**src/rtl/mips_pkg.sv**
```systemverilog
// mips_pkg: shared definitions for the MIPS fetch front end.
//   NOP_INSTR     - encoding driven on the instruction output when nothing is valid
//   OP_*          - primary opcode field values (instr[31:26])
//   XLEN_DEFAULT  - default datapath width
//   fetch_entry_t - one prefetch queue entry {instr, pc}
package mips_pkg;

  localparam int unsigned XLEN_DEFAULT = 32;

  localparam logic [XLEN_DEFAULT-1:0] NOP_INSTR = 32'h0000_0000;

  localparam logic [5:0] OP_RTYPE = 6'h00;
  localparam logic [5:0] OP_J     = 6'h02;
  localparam logic [5:0] OP_JAL   = 6'h03;
  localparam logic [5:0] OP_BEQ   = 6'h04;
  localparam logic [5:0] OP_ADDI  = 6'h08;
  localparam logic [5:0] OP_LW    = 6'h23;
  localparam logic [5:0] OP_SW    = 6'h2B;

  typedef struct packed {
    logic [XLEN_DEFAULT-1:0] instr;
    logic [XLEN_DEFAULT-1:0] pc;
  } fetch_entry_t;

endpackage

```
**src/rtl/sync_fifo_flush.sv**
```systemverilog
// sync_fifo_flush: DEPTH x WIDTH synchronous FIFO with a flush input.
//   clk_i, rst_i - clock and synchronous active-high reset
//   flush_i      - empties the FIFO and resets pointers; overrides push/pop
//   push_i       - write wdata_i at the tail
//   pop_i        - drop the head entry (ignored when empty)
//   valid_o      - head entry present
//   rdata_o      - head entry, read straight from storage (no write bypass)
//   count_o      - occupied entries
module sync_fifo_flush #(
  parameter int unsigned DEPTH = 4,
  parameter int unsigned WIDTH = 64
) (
  input  logic                       clk_i,
  input  logic                       rst_i,
  input  logic                       flush_i,
  input  logic                       push_i,
  input  logic [WIDTH-1:0]           wdata_i,
  input  logic                       pop_i,
  output logic                       valid_o,
  output logic [WIDTH-1:0]           rdata_o,
  output logic [$clog2(DEPTH+1)-1:0] count_o
);

  localparam int unsigned CW = $clog2(DEPTH + 1);
  localparam int unsigned PW = $clog2(DEPTH);

  logic [WIDTH-1:0] mem_q [DEPTH];
  logic [PW-1:0]    rptr_q, rptr_d;
  logic [PW-1:0]    wptr_q, wptr_d;
  logic [CW-1:0]    count_q, count_d;
  logic             do_push, do_pop;

  // Pointers wrap modulo DEPTH so non-power-of-two depths work; full/empty
  // is decided by the count register alone.
  function automatic logic [PW-1:0] ptr_inc(input logic [PW-1:0] p);
    return (p == PW'(DEPTH - 1)) ? '0 : p + PW'(1);
  endfunction

  always_comb begin
    do_pop  = pop_i && (count_q != '0);
    do_push = push_i && ((count_q != CW'(DEPTH)) || do_pop);
    rptr_d  = rptr_q;
    wptr_d  = wptr_q;
    count_d = count_q;
    if (flush_i) begin
      rptr_d  = '0;
      wptr_d  = '0;
      count_d = '0;
    end else begin
      if (do_pop)  rptr_d = ptr_inc(rptr_q);
      if (do_push) wptr_d = ptr_inc(wptr_q);
      case ({do_push, do_pop})
        2'b10:   count_d = count_q + CW'(1);
        2'b01:   count_d = count_q - CW'(1);
        default: count_d = count_q;
      endcase
    end
  end

  always_ff @(posedge clk_i) begin
    if (rst_i) begin
      rptr_q  <= '0;
      wptr_q  <= '0;
      count_q <= '0;
    end else begin
      rptr_q  <= rptr_d;
      wptr_q  <= wptr_d;
      count_q <= count_d;
    end
  end

  always_ff @(posedge clk_i) begin
    if (do_push && !flush_i && !rst_i) mem_q[wptr_q] <= wdata_i;
  end

  assign valid_o = (count_q != '0);
  assign rdata_o = mem_q[rptr_q];
  assign count_o = count_q;

  push_when_full_a: assert property (@(posedge clk_i) disable iff (rst_i)
    !(push_i && !flush_i && !pop_i && (count_q == CW'(DEPTH))));

endmodule

```
**src/rtl/fetch_queue_unit.sv**
```systemverilog
// fetch_queue_unit: instruction-fetch front end (PC generator, synchronous
// instruction-memory request port, prefetch queue with flush-on-redirect).
//   clock, reset              - clock and synchronous active-high reset
//   imem_req, imem_addr       - memory read request and word address
//   imem_rdata                - memory data, valid the cycle after imem_req
//   redirect_valid/_pc        - flush the queue and restart fetch at redirect_pc
//   deq_ready                 - ID stage accepts the head entry
//   deq_valid/_instr/_pc      - head entry (instr is NOP when not valid)
//   deq_pc_plus4              - deq_pc + 4
//   q_count                   - occupied queue entries
module fetch_queue_unit
  import mips_pkg::*;
#(
  parameter int unsigned     XLEN     = XLEN_DEFAULT,
  parameter int unsigned     IMEM_AW  = 10,
  parameter int unsigned     QDEPTH   = 4,
  parameter logic [XLEN-1:0] RESET_PC = '0
) (
  input  logic                        clock,
  input  logic                        reset,
  output logic                        imem_req,
  output logic [IMEM_AW-1:0]          imem_addr,
  input  logic [XLEN-1:0]             imem_rdata,
  input  logic                        redirect_valid,
  input  logic [XLEN-1:0]             redirect_pc,
  input  logic                        deq_ready,
  output logic                        deq_valid,
  output logic [XLEN-1:0]             deq_instr,
  output logic [XLEN-1:0]             deq_pc,
  output logic [XLEN-1:0]             deq_pc_plus4,
  output logic [$clog2(QDEPTH+1)-1:0] q_count
);

  localparam int unsigned     CW         = $clog2(QDEPTH + 1);
  localparam logic [XLEN-1:0] ALIGN_MASK = ~XLEN'(3);

  logic [XLEN-1:0]   fetch_pc_q, fetch_pc_d;
  logic [XLEN-1:0]   req_pc_q;
  logic              inflight_q;
  logic              epoch_q, req_epoch_q;
  logic [CW:0]       occupancy;
  logic              push, pop;
  logic [2*XLEN-1:0] head;
  logic [XLEN-1:0]   head_instr, head_pc;

  always_comb begin
    pop = deq_valid && deq_ready && !redirect_valid;
    // Entries held plus the one in flight, minus the one leaving this edge:
    // issuing only below QDEPTH guarantees the response always has a slot.
    occupancy = (CW+1)'(q_count) + (CW+1)'(inflight_q) - (CW+1)'(pop);
    imem_req  = !reset && !redirect_valid && (occupancy < (CW+1)'(QDEPTH));
    // A response issued under an older epoch belongs to a flushed stream.
    push      = inflight_q && (req_epoch_q == epoch_q) && !redirect_valid;
  end

  always_comb begin
    fetch_pc_d = fetch_pc_q;
    if (redirect_valid)  fetch_pc_d = redirect_pc & ALIGN_MASK;
    else if (imem_req)   fetch_pc_d = fetch_pc_q + XLEN'(4);
  end

  always_ff @(posedge clock) begin
    if (reset) begin
      fetch_pc_q  <= RESET_PC & ALIGN_MASK;
      req_pc_q    <= '0;
      inflight_q  <= 1'b0;
      epoch_q     <= 1'b0;
      req_epoch_q <= 1'b0;
    end else begin
      fetch_pc_q <= fetch_pc_d;
      inflight_q <= imem_req;
      if (redirect_valid) epoch_q <= ~epoch_q;
      if (imem_req) begin
        req_pc_q    <= fetch_pc_q;
        req_epoch_q <= epoch_q;
      end
    end
  end

  assign imem_addr = fetch_pc_q[IMEM_AW+1:2];

  sync_fifo_flush #(
    .DEPTH (QDEPTH),
    .WIDTH (2 * XLEN)
  ) u_queue (
    .clk_i   (clock),
    .rst_i   (reset),
    .flush_i (redirect_valid),
    .push_i  (push),
    .wdata_i ({imem_rdata, req_pc_q}),
    .pop_i   (pop),
    .valid_o (deq_valid),
    .rdata_o (head),
    .count_o (q_count)
  );

  assign {head_instr, head_pc} = head;
  assign deq_instr    = deq_valid ? head_instr : XLEN'(NOP_INSTR);
  assign deq_pc       = deq_valid ? head_pc : '0;
  assign deq_pc_plus4 = deq_valid ? head_pc + XLEN'(4) : '0;

endmodule

```
**config.mk**
```make
export PLATFORM = asap7
export DESIGN_NAME = fetch_queue_unit
export DESIGN_NICKNAME = d
export VERILOG_FILES = /design/src/rtl/mips_pkg.sv /design/src/rtl/sync_fifo_flush.sv /design/src/rtl/fetch_queue_unit.sv
export SDC_FILE = /design/constraint.sdc
export NUM_CORES = 1
export LEC_CHECK = 0
export ABC_AREA = 1
export BUFFER_PORTS_ARGS = -buffer_cell BUFx2_ASAP7_75t_R
export CAP_MARGIN = 25
export CORE_ASPECT_RATIO = 0.7
export CORE_UTILIZATION = 45
export CORNER = WC
export DETAILED_ROUTE_END_ITERATION = 10
export PLACE_DENSITY = 0.65
export SYNTH_ARGS = -nofsm -noshare
export SYNTH_HDL_FRONTEND = slang
export SYNTH_SLANG_ARGS = --single-unit
```
**constraint.sdc**
```tcl
# times in ps, capacitances in fF
create_clock -name clock -period 830 [get_ports clock]
set_clock_uncertainty 20 [all_clocks]
set_input_delay 0 -clock clock [delete_from_list [all_inputs] [get_ports clock]]
set_output_delay 0 -clock clock [all_outputs]
set_load 2 [all_outputs]
```
* After elaboration in Yosys (flattened, before gate mapping)
Memories as Yosys holds them, arrays and structs flattened. A register that Yosys moved wholly into a read port is not among the register bits. Cells that the tools add are included.
Storage, ports and cells: memory bits (writable) 256, bits in registers 74, word-level logic and storage cells 55, memories kept 1
Cells by class: bitwise logic cells 1, $lt $le $gt $ge 1, equality and inequality tests 6, $add $sub $neg 8, mux-type cells 12, reductions and logical operators 17
Memories:
- u_queue.mem_q | words 4, bits a word 64, read ports 1, clocked after Yosys merged registers in 1, wr ports 1, line sync_fifo_flush.sv:27 | logic [WIDTH-1:0] mem_q [DEPTH];
Operators with widths (count):
- two-way mux 32 bit | 5
- adder 32 x 3 -> 32 bit, second input constant | 2
- logical AND 1 bit | 10
- two-way mux 2 bit | 4
- equality test 2 bit, second input constant | 3
- case mux 3 bit (2 select lines) | 1
- adder 2 x 1 -> 2 bit, second input constant | 2
- adder 3 x 1 -> 4 bit | 1
- less-than comparator 4 x 3 -> 1 bit, second input constant | 1
- nonzero test 2 bit | 2
- subtractor 4 x 1 -> 4 bit | 1
- adder 3 x 1 -> 3 bit, second input constant | 1
- inequality test 3 bit, second input constant | 1
- nonzero test 3 bit | 1
- subtractor 3 x 1 -> 3 bit, second input constant | 1
- equality test 2 x 1 -> 1 bit, second input constant | 1
- zero test 1 bit | 2
- two-way mux 1 bit | 2
- OR reduction 2 bit | 1
- equality test 1 bit | 1
- logical OR 1 bit | 1
- inverter 1 bit | 1

* Logic depth before layout (Yosys ltp)
Gate-level depths: netlist of run 1.
depth in word-level cells 10, depth in mapped cells 13

* Cells and area by module
A second synthesis of run 1 with hierarchy kept.
Unflattened totals: cells, all modules 1998, area total of the unflattened synthesis 252.030 µm²
By module, submodules not included:
- sync_fifo_flush | instances 1, cells each 1254, area an instance 168.297 µm², sequential area each 77.274 µm²
- fetch_queue_unit | instances 1, cells each 744, area an instance 83.733 µm², sequential area each 18.371 µm²

* Least setup slack after synthesis of run 1
No wires, ideal clock.
kind register -> register, start register u_queue.count_q[0], in the netlist u_queue.count_o[0], end register fetch_pc_q[12], slack 345.2 ps, clock period less this slack 484.8 ps, cell stages (with the launch flop) 10, data required time 780.1 ps, buffers on the path 2, arrival time 435.0 ps, cell sequence DFFHQNx1 -> AND3x1 -> BUFx3 -> NOR2x2 -> OAI21x1 -> OAI21x1 -> INVx4 -> BUFx6f -> AOI22x1 -> AOI21x1
Between the ends: cells in the longest elaborated chain, start to end 7
RTL lines:
- from (decl) | line sync_fifo_flush.sv:30 | logic [CW-1:0] count_q, count_d;
- from (signal assigned) | line sync_fifo_flush.sv:68 | count_q <= count_d;
- branches (longest 3 deep; another with adder 3 x 1 -> 4 bit)
- subtractor 4 x 1 -> 4 bit * | line fetch_queue_unit.sv:50 | occupancy = (CW+1)'(q_count) + (CW+1)'(inflight_q) - (CW+1)'(pop);
- less-than comparator 4 x 3 -> 1 bit * | line fetch_queue_unit.sv:51 | imem_req = !reset && !redirect_valid && (occupancy < (CW+1)'(QDEPTH));
- logical AND 1 bit * | line fetch_queue_unit.sv:51
- nonzero test 2 bit (no source line) *
- to (signal assigned) | line fetch_queue_unit.sv:64 | fetch_pc_q <= RESET_PC & ALIGN_MASK;
- to (signal assigned) | line fetch_queue_unit.sv:70 | fetch_pc_q <= fetch_pc_d;
- to (decl) | line fetch_queue_unit.sv:37 | logic [XLEN-1:0] fetch_pc_q, fetch_pc_d;
Mark *: on every way between the ends. A chain may end at the register's enable or synchronous reset.

==> results of run 1 <==
==> cells by family (layout without fill, tap and decap cells) <==
group,count (synthesis),after routing
and+or+nand+nor,729,729
AOI/OAI and AO/OA,676,676
DFF,320,320
buffers and inverters,250,677
xor gates and xnor gates,4,4
other,1,4
==> how the worst max path moves through the flow <==
stage | startpoint | end
5_1_grt | register | deq_pc_plus4[30]
2_1_floorplan | u_queue.count_o[0] | fetch_pc_q[12]
6_report | register | deq_pc_plus4[30]
4_1_cts | register | deq_pc_plus4[30]
3_3_place_gp | register | deq_pc_plus4[30]
3_5_place_dp | register | deq_pc_plus4[30]
==> flip-flops by register name, indices dropped and copies added (netlist names), named ones only <==
name / flops
u_queue.mem_q: 248
fetch_pc_q: 30
req_pc_q: 30
u_queue.count_o: 3
u_queue.rptr_q: 2
u_queue.wptr_q: 2
epoch_q: 1
inflight_q: 1
req_epoch_q: 1
==> stage by stage <==
| stage | util, % | cell area [um^2] | std cells | total power [W] |
|---|---|---|---|---|
| after global routing | 52.9 | 287 | 2591 | 0.000940 |
| final | 52.9 | 287 | 2591 | 0.000914 |
| after global placement | 46.9 | 254 | 2216 | 0.000624 |
| after CTS | 52.9 | 287 | 2591 | 0.000916 |
| after floorplan | - | 247 | 1983 | 0.000596 |
| after detailed placement | 46.9 | 254 | 2216 | 0.000625 |
==> worst max-delay path, stage by stage, from the launching register on <==
cell and delay, ps:
DFFHQNx3 110, BUFx6f 97, BUFx2 118, OAI21x1 32, NOR2x1 24, NOR2x1 30
NAND2x1 25, NOR2x1 22, NAND2x1 21, NOR2x1 25, AO21x1 50, NOR2x2 20
BUFx2 32
==> per-layer routing <==
layer,track usage [%],vias up
M3,20.0,975
M1,-,7342
M6,0,0
M4,2.28,155
M5,1.80,0
M2,26.1,9845
M7,0,-
==> final cells by class <==
cell class	count	area, um^2
tie	4	0.175
inverter	107	5.10
clock inverter	4	0.685
tap	181	5.28
fill	2796	255
sequential	320	93.4
timing repair buffer	537	39.9
multi-input combinational	1409	135
clock buffer	29	7.36
==> cells in the mapped netlist, types with 6 or more instances <==
library cell  instances  area, um^2
BUFx12f               6        1.57
OR3x1                 7       0.612
NAND3x1              20        3.21
AND3x1               35        3.06
AO21x1              394        34.5
OAI22x1              35        5.10
BUFx3                40        3.50
NOR2x1              512        44.8
BUFx2                86        6.27
NOR2x2               13        1.90
NAND2x1              93        8.14
INVx1                98        4.29
AND4x1                7       0.714
AOI22x1              14        2.04
OAI21x1              81        9.45
AND2x2               28        2.45
BUFx6f                6       0.875
NAND2x2              10        1.46
OA21x2               79        8.06
DFFHQNx1            320        93.3
AOI21x1              67        7.81
==> report_power, final <==
| part | internal (W) | switching, W | leakage [nW] |
|---|---|---|---|
| registers | 0.000408 | 0.0000215 | 1000 |
| clock network | 0.000147 | 0.000128 | 165 |
| logic | 0.000103 | 0.000103 | 2450 |
==> summary.md, run 1 <==
| Metric | Value |
|---|---|
| Outcome | `finished, final reports clean` |
| Peak supply drop | `roughly 1.4 mV` |
| Pwr Density | `3180 nW/um^2` |
| Final Setup Violations | `0` |
| Endpoints failing hold | `0` |
| Global-route wire length before repair | `around 8700 um` |
| Max Fclk | `1.25 GHz` |
| Most frequent cells in the layout | `BUFx2, NOR2x1, AO21x1, DFFHQNx1, INVx1` |
| Routed vias | `roughly 18000` |
| Slew Limit Fails | `0` |
| Worst Hold End | `inflight_q` |
| 1st-pass router iterations | `4` |
| # IOs | `179` |
| Die span in x | `30.0 um` |
| Crit path kind | `register to output port` |
| Synthesized area | `247 um^2` |
| Fin nets | `2466` |
| Worst-path clk slew | `24 ps` |
| Hold crit path type | `primary input to register` |
| CTS tree | `done` |
| LEAKAGE | `between 3000 and 4000 nW` |
| Iter 0 DRT Violations | `308` |
| Area grow syn2layout | `16.5%` |
| Hold Path Origin | `deq_ready` |
| Die Span Y | `21.6 um` |
| CP endpoint kind | `output port` |
| DRC Markers | `0` |
| Final Worst Setup Slack | `26.9 ps` |
| Startpoint types | `register` |
| YS warnings | `1` |
| Simple-Gate Fraction of Synth Area | `27.1%` |
| Post-synthesis sequential area ratio | `37.8%` |
| Least-Margin Pin Slew | `256 ps` |
| Vias per inst | `about 7.1` |
| GPL Wtd Cong | `about 0.57` |
| Hold bufs inserted after CTS | `342` |
| CTS root buf | `BUFx8` |
| Share of cells above drive strength 1 | `29.9%` |
| Flop2flop setup slack | `172 ps` |
| CP Data Required Time | `810 ps` |
| XOR/XNOR Fraction of Synth Area | `0.266%` |
| Rel. slew slack | `20.0%` |
| R2r startpoint | `epoch_q` |
| Unrepaired setup endpoints after global routing | `false` |
| WHS | `6.26 ps` |
| Cell count of the worst reg-to-reg path | `10` |
| Total wire length | `5600 um` |
| Setup_tns | `0 ps` |
| MaxCap Viol Count | `0` |
| Worst Path Arrival | `approximately 780 ps` |
| Syn avg cell area | `0.125 um^2` |
| Largest net degree at the start of global routing | `77` |
| TritonCTS Sinks | `320` |
| Later-pin clock latency in the skew report | `130 ps` |
| Antenna-violating nets left | `0` |
| Detailed Place HPWL | `3680 um` |
| Fin crit period | `803 ps` |
| CTS max path bufs | `3` |
| Synth cell types | `35` |
| Adder-cell share of the synthesized area | `0%` |
| Post-Synthesis Cells | `1980` |
| Most common cell after layout, fill and taps aside | `BUFx2` |
| Flops & latches, synth | `320` |
| Die area | `647 um^2` |
| Most frequently used flop master after synthesis | `DFFHQNx1` |
| M2 Wirelength | `about 2400 um` |
| Postcts setup bufs | `0` |
| Wire length on M3 | `2520 um` |
| Ys async rst share | `0%` |
| Tcrit/Tclk final | `96.8%` |
| Place WS | `180 ps` |
| Port bufs | `172` |
| Largest family of logic cells by synthesized area | `compound AO/OA/AOI/OAI gates` |
| WL M4 | `530 um` |
| Ant diodes | `0` |
| Number of CTS-inserted buffers | `19` |
| Overflow after GRT | `0` |
| Vias in the first global route | `between 15000 and 20000` |
| Post-CTS Resized | `0` |
| Compound-Gate Fraction of Synth Area | `27.5%` |
| H-tree Lvls | `1` |
| R2r endpoint | `u_queue.mem_q[3][50]` |
| Rows | `72` |
| Starting Density | `a little under half` |
| Total GRT Usage | `10.3%` |
| Highest layer used for signal routing | `M5` |
| CP Max Fanout | `between 70 and 80` |
| WHS Path Cells | `7` |
| Core ar. | `543 um^2` |
| Drt wl/cell | `2.16 um` |
No activity file was read; power rests on OpenSTA's default activity.
==> inputs of run 2 (changes only) <==
- PLACE_DENSITY: 0.65 -> unset
- PLACE_DENSITY_LB_ADDON: unset -> 0.15
==> run 2 against run 1 <==
Routed wire length down 2.6%. Clock power fell by 8.0%. First-iteration DRC count increased by 7.1%. Highest routed layer unchanged. Non-clock buffer count shrank 4.
==> summary.md, run 2 (synthesis results as in run 1) <==
| Metric | Value |
|---|---|
| Outcome | `finished, final reports clean` |
| Largest net degree at the start of global routing | `84 (+9.1%)` |
| Vias in the first global route | `16800 (-2.2%)` |
| Placed cell area | `254 um^2 (about the same)` |
| Max Fclk | `1.29 GHz (+3.6%)` |
| MaxCap Viol Count | `0 (unchanged)` |
| Total wire length | `5460 um (-2.6%)` |
| Later-pin clock latency in the skew report | `129 ps (about the same)` |
| Startpoint types | `register` |
| Unrepaired setup endpoints after global routing | `false` |
| Endpoints failing hold | `0 (unchanged)` |
| Largest register FFs | `248 (unchanged)` |
| Pwr Density | `3120 nW/um^2 (-2.0%)` |
| Fin crit period | `775 ps (-27.9 ps)` |
| # IOs | `179 (unchanged)` |
| CP Max Fanout | `83 (+9.2%)` |
| Fin area | `286 um^2 (-0.41%)` |
| Critical path depth in cells | `10 (-2)` |
| R2r endpoint | `fetch_pc_q[17]` |
| Final Setup Violations | `0 (unchanged)` |
| Worst Path Arrival | `755 ps (-28 ps)` |
| GPL Wtd Cong | `0.543 (-4.5%)` |
| Most common cell after layout, fill and taps aside | `BUFx2` |
| H-tree Lvls | `1 (unchanged)` |
| CP Buf/Inv Count | `2 (-1)` |
| CP Data Required Time | `810 ps (about the same)` |
| Postcts setup bufs | `0 (unchanged)` |
| Core ar. | `543 um^2 (unchanged)` |
| Port bufs | `172 (unchanged)` |
| Flop2flop setup slack | `183 ps (+11 ps)` |
| CP max stage cell | `DFFHQNx3` |
| Starting Density | `45.4% (unchanged)` |
| Critical Path Sink | `deq_pc_plus4[18]` |
| Vias per inst | `7.06 (-0.13%)` |
| Die span in x | `30.0 um (unchanged)` |
| Most common cell on crit path | `NOR2x1` |
| Detailed Place HPWL | `3510 um (-4.6%)` |
| Least-Margin Pin Slew | `269 ps (+12.6 ps)` |
| CP endpoint kind | `output port` |
| Die area | `647 um^2 (unchanged)` |
| Die Span Y | `21.6 um (unchanged)` |
| Routed vias | `18300 (-0.33%)` |
| Share of cells above drive strength 1 | `29.8% (-0.15 points)` |
| CTS root buf | `BUFx8` |
| Pwr Total | `0.000892 W (-2.4%)` |
| Most frequent cells in the layout | `BUFx2, NOR2x1, AO21x1, DFFHQNx1, INVx1` |
| Placed cells | `2214 (-0.090%)` |
| Peak supply drop | `1.39 mV (+1.0%)` |
| R2r startpoint | `u_queue.count_o[0]` |
| WHS | `4.88 ps (-1.38 ps)` |
| Drt wl/cell | `2.11 um (-2.4%)` |
| TritonCTS Sinks | `320 (unchanged)` |
| LEAKAGE | `3590 nW (-0.80%)` |
| Worst-path clk slew | `25 ps (about the same)` |
| CTS max path bufs | `3 (unchanged)` |
| Ant diodes | `0 (unchanged)` |
| Rows | `72 (unchanged)` |
| Antenna-violating nets left | `0 (unchanged)` |
| Non-Filler Instances | `2586 (-0.19%)` |
| Cell count of the worst reg-to-reg path | `10 (unchanged)` |
| Area grow syn2layout | `16.0%` |
| Total GRT Usage | `10.0% (-0.31 points)` |
| Rel. slew slack | `16.1% (-3.9 points)` |
| Tcrit/Tclk final | `93.4% (-3.4 points)` |
| CP peak stage delay | `110 ps (-8 ps)` |
| 1st-pass router iterations | `6 (+2)` |
| Worst path top cell family by delay | `simple AND/OR/NAND/NOR gates` |
| Hold crit path type | `primary input to register` |
| Biggest regs | `u_queue.mem_q x248, fetch_pc_q x30, req_pc_q x30` |
| Post-CTS Resized | `0 (unchanged)` |
| CP Cell Sequence | `BUFx6f, OAI21x1, OAI22x1, NOR2x2, NAND2x1, NOR2x1, NAND2x2, XOR2x1, NOR2x1, BUFx2` |
| DRC Markers | `0 (unchanged)` |
| Setup_tns | `0 ps (unchanged)` |
| Iter 0 DRT Violations | `330 (+7.1%)` |
| Fin nets | `2462 (-0.16%)` |
| Crit path kind | `register to output port` |
| Overflow after GRT | `0 (unchanged)` |
| Number of CTS-inserted buffers | `19 (unchanged)` |
| CTS tree | `done` |
| Global-route wire length before repair | `8450 um (-2.7%)` |
| Most flops, register | `u_queue.mem_q` |
| Slew Limit Fails | `0 (unchanged)` |
==> run 2: cell types whose count changed in the layout (fill, tap and decap cells not counted), sizes merged <==
cell and change:
BUF -6, INV +1
==> run 2: worst min-delay path by stage <==
stage / startpoint / end / slack [ps] / cells after the start
final: reset / fetch_pc_q[12] / 5 / 6
after global routing: redirect_pc[12] / fetch_pc_q[12] / 1 / 8
after CTS: reset / fetch_pc_q[12] / 0.4 / 6
after detailed placement: redirect_pc[17] / fetch_pc_q[17] / 19 / 3
after global placement: redirect_pc[17] / fetch_pc_q[17] / 18 / 3
after floorplan: redirect_pc[19] / fetch_pc_q[19] / -12 / 2
==> run 2: cell type report <==
class / count / area (um^2)
clock inverters: 5 / 0.802
flip-flops and latches: 320 / 93.4
fillers: 2894 / 257
well taps: 181 / 5.28
inverters: 107 / 5.10
repair buffers: 533 / 39.6
clock buffers: 27 / 6.42
multi-input cells: 1409 / 135
tie cells: 4 / 0.175
==> run 2: through the flow <==
step,util (%),setup slack [ps]
floorplan,-,345
global placement,46.8,155
detailed placement,46.8,150
CTS,52.7,8.48
global route,52.7,26.9
finish,52.7,54.8
==> run 2: worst min-delay path, delay by kind of cell <==
family,cells,cell delay (ps)
buf+inv,5,155
compound gates,1,18
==> run 2: what timing repair did <==
item / 4_1_cts / 5_1_grt
endpoints found under the hold margin: 169 / 0
endpoints found under the setup margin: 0 / 8
hold buffers: 341 / 0
==> run 2: metal layers <==
| metal | global-route usage [%] | wire length, um | part of all wire (%) |
|---|---|---|---|
| M2 | 26.1 | 2490 | 46 |
| M3 | 19.1 | 2440 | 45 |
| M4 | 2.12 | 395 | 7.2 |
| M5 | 1.41 | 127 | 2.3 |
| M6 | 0 | 0 | 0 |
| M7 | 0 | 0 | 0 |
==> run 2: where the power goes <==
| part | total, W | internal (W) | leakage, nW | switching (W) |
|---|---|---|---|---|
| sequential | 0.000431 | 0.000408 | 1000 | 0.0000216 |
| clock | 0.000253 | 0.000127 | 144 | 0.000126 |
| combinational | 0.000209 | 0.000103 | 2440 | 0.000103 |
| total | 0.000892 | 0.000638 | 3590 | 0.000250 |
==> inputs of run 3 (changes only) <==
- ABC_AREA: 1 -> unset
==> run 3 against run 2 <==
Global-route usage shrank 0.14 points. Clock power grew 4%. Synthesized cell count shrank 6.2%. Final area shrank 4.1%. Power grew 2.3%. Die area shrank 4.4%. Sequential power grew 4%. Fmax shrank 1.2%. Critical path type unchanged. Critical endpoint is now deq_pc_plus4[29]. Largest cell class unchanged.
==> summary.md, run 3 <==
| Metric | Value |
|---|---|
| Outcome | `finished, final reports clean` |
| Area grow syn2layout | `16.8%` |
| CP endpoint kind | `output port` |
| DRC Markers | `0 (unchanged)` |
| FF+latch area | `93.4 um^2 (about the same)` |
| Crit path kind | `register to output port` |
| Non-Filler Instances | `2428 (-6.1%)` |
| Die area | `619 um^2 (-4.4%)` |
| Top cells by count, synth | `DFFHQNx1, AND2x2, NAND2x1, AO21x1, BUFx2` |
| Startpoint types | `register` |
| Rows | `70 (-2.8%)` |
| WL M4 | `315 um (-20%)` |
| Most common cell after layout, fill and taps aside | `BUFx2` |
| Clk network pwr share | `28.7% (+0.4 points)` |
| Least-Margin Pin Slew | `259 ps (-9.55 ps)` |
| Total GRT Usage | `9.87% (-0.14 points)` |
| Hold crit path type | `primary input to register` |
| Detailed Place HPWL | `3320 um (-5.3%)` |
| Fin area | `274 um^2 (-4.1%)` |
| LEAKAGE | `3780 nW (+5.3%)` |
| H-tree Lvls | `1 (unchanged)` |
| Starting Density | `45.6% (+0.13 points)` |
| TritonCTS Sinks | `320 (unchanged)` |
| Fin crit period | `784 ps (+9.08 ps)` |
| Largest net degree at the start of global routing | `72 (-14%)` |
| Syn avg cell area | `0.126 um^2 (+1.5%)` |
| Placed cell area | `243 um^2 (-4.5%)` |
| Wire length on M3 | `2300 um (-5.7%)` |
| Biggest regs | `u_queue.mem_q x248, fetch_pc_q x30, req_pc_q x30` |
| Switching part of the total | `25.5% (-2.6 points)` |
| Fin nets | `2310 (-6.2%)` |
| Ant diodes | `0 (unchanged)` |
| Iter 0 DRT Violations | `311 (-5.8%)` |
| Most frequent cells in the layout | `BUFx2, DFFHQNx1, AND2x2, NAND2x1, AO21x1` |
| Post-Synthesis Cells | `1857 (-6.2%)` |
| CTS root buf | `BUFx8` |
| 1st-pass router iterations | `4 (-2)` |
| YS warnings | `1 (unchanged)` |
| CP max stage cell | `DFFHQNx2` |
| Tcrit/Tclk final | `94.5% (+1.1 points)` |
| Post-synthesis sequential area ratio | `39.7% (+1.9 points)` |
| CP Max Fanout | `62 (-25%)` |
| Vias in the first global route | `15800 (-6.0%)` |
| Final Setup Violations | `0 (unchanged)` |
| Drt wl/cell | `2.13 um (+0.71%)` |
| Sequential power share | `49.3% (+1.0 points)` |
| Share of cells above drive strength 1 | `49.5% (+20 points)` |
| Global-route wire length before repair | `8110 um (-4.1%)` |
| Die Span Y | `21.1 um (-2.2%)` |
| Worst Path Arrival | `764 ps (+9 ps)` |
| Max Fclk | `1.28 GHz (-1.2%)` |
| Number of CTS-inserted buffers | `18 (-1)` |
| Setup_tns | `0 ps (unchanged)` |
| Logic pwr share | `22.0% (-1.4 points)` |
| Slew Limit Fails | `0 (unchanged)` |
| MaxCap Viol Count | `0 (unchanged)` |
| Die span in x | `29.3 um (-2.3%)` |
| Count leader, synth | `DFFHQNx1` |
| Vias per inst | `7.05 (-0.15%)` |
| Synthesized area | `235 um^2 (-4.8%)` |
| Worst path top cell family by delay | `simple AND/OR/NAND/NOR gates` |
| Total wire length | `5160 um (-5.4%)` |
| Switch Pwr | `0.000233 W (-7.1%)` |
| Most frequently used flop master after synthesis | `DFFHQNx1` |
| Synth cell types | `39 (+11%)` |
| Largest register FFs | `248 (unchanged)` |
| Flops & latches, synth | `320 (unchanged)` |
| GPL Wtd Cong | `0.548 (+0.88%)` |
| Pwr Density | `3330 nW/um^2 (+6.7%)` |
| Fillers | `2746 (-5.1%)` |
| CTS tree | `done` |
| Peak supply drop | `1.97 mV (+43%)` |
| Worst-path clk slew | `24 ps (about the same)` |
| Placed cells | `2065 (-6.7%)` |
| Ys async rst share | `0% (unchanged)` |
| Multi-input gate area | `121 um^2 (-11%)` |
| Synth area leader | `DFFHQNx1` |
| Synth top area share | `39.7% (+1.9 points)` |
| CP Buf/Inv Count | `3 (+1)` |
| Later-pin clock latency in the skew report | `130 ps (about the same)` |
| Rel. slew slack | `19.1% (+3.0 points)` |
| Unrepaired setup endpoints after global routing | `false` |
| Core ar. | `515 um^2 (-5.0%)` |
| # IOs | `179 (unchanged)` |
| CP peak stage delay | `91 ps (-19 ps)` |
| Endpoints failing hold | `0 (unchanged)` |
| Port bufs | `172 (unchanged)` |
| Routed vias | `17100 (-6.3%)` |
| Overflow after GRT | `0 (unchanged)` |
| Top cells by area, synth | `DFFHQNx1, AND2x2, NAND2x1` |
| M2 Wirelength | `2420 um (-3.1%)` |
| Antenna-violating nets left | `0 (unchanged)` |
| CTS max path bufs | `3 (unchanged)` |
| Most flops, register | `u_queue.mem_q` |
| CP Data Required Time | `810 ps (about the same)` |
| CP Cell Sequence | `BUFx6f, OA211x2, OA222x2, AND3x1, BUFx2, AND2x2, AND3x1, OA21x2, BUFx2` |
| Internal power | `0.000676 W (+6.0%)` |
run 3: stage by stage:
stage	utilization [%]	hold WS, ps	worst slack [ps]	total power (W)
6_report	53.2	7.43	45.7	0.000913
5_1_grt	53.2	4.62	7.43	0.000940
4_1_cts	53.2	0.435	10.2	0.000916
3_5_place_dp	47.1	20.7	123	0.000638
3_3_place_gp	47.1	21.0	126	0.000636
2_1_floorplan	-	-7.71	244	0.000613
run 3: worst paths after layout:
path / endpoint / slack, ps / start / depth (start not counted)
hold reg to reg: u_queue.mem_q[2][6] / 57 / u_queue.mem_q[2][6] / 1
setup reg to reg: u_queue.mem_q[0][33] / 148 / epoch_q / 8
hold / removal: register / 7 / reset / 5
setup / recovery: deq_pc_plus4[29] / 46 / register / 9
run 3: tightest hold or removal path: cells and delay by family:
| kind | cells | cell delay, ps |
|---|---|---|
| simple gates | 2 | 95 |
| buf+inv | 3 | 80 |
run 3: layout make-up:
class	count	share of cell area, %
clock buffers	29	2.62
clock inverters	1	0.0266
inverters	150	2.42
multi-input cells	1205	44.1
flip-flops and latches	320	34.0
well taps	176	1.87
tie cells	4	0.0638
repair buffers	543	14.9
run 3: what timing repair did:
item	CTS	global route
endpoints found under the setup margin	3	7
hold buffers	330	0
pin swaps	0	0
setup buffers	1	2
gates resized for setup	2	2
hold endpoints to repair	169	0
run 3: kinds of logic (layout without fill, tap and decap cells):
| group | Yosys count | in the layout | synth area share, % |
|---|---|---|---|
| xor+xnor | 20 | 20 | 1.40 |
| compound gates | 569 | 569 | 26.8 |
| flops | 320 | 320 | 39.7 |
| simple gates | 616 | 616 | 23.4 |
| buf+inv | 331 | 723 | 8.72 |
| other cells | 1 | 4 | 0.0186 |
run 3: layer usage:
| layer | vias to the layer above | global-route usage, % | share of wire (%) |
|---|---|---|---|
| M1 | 6887 | - | - |
| M4 | 151 | 1.71 | 6.1 |
| M2 | 9332 | 26.3 | 47 |
| M3 | 745 | 18.6 | 45 |
| M6 | 0 | 0 | 0 |
| M5 | 0 | 1.58 | 2.5 |
| M7 | - | 0 | 0 |
run 3: power groups by stage:
| stage | combinational [W] | clock [W] | sequential (W) |
|---|---|---|---|
| 5_1_grt | 0.000212 | 0.000276 | 0.000452 |
| 3_3_place_gp | 0.000174 | 0 | 0.000462 |
| 4_1_cts | 0.000200 | 0.000266 | 0.000450 |
| 2_1_floorplan | 0.000155 | 0 | 0.000458 |
| 3_5_place_dp | 0.000176 | 0 | 0.000462 |
| 6_report | 0.000201 | 0.000262 | 0.000450 |
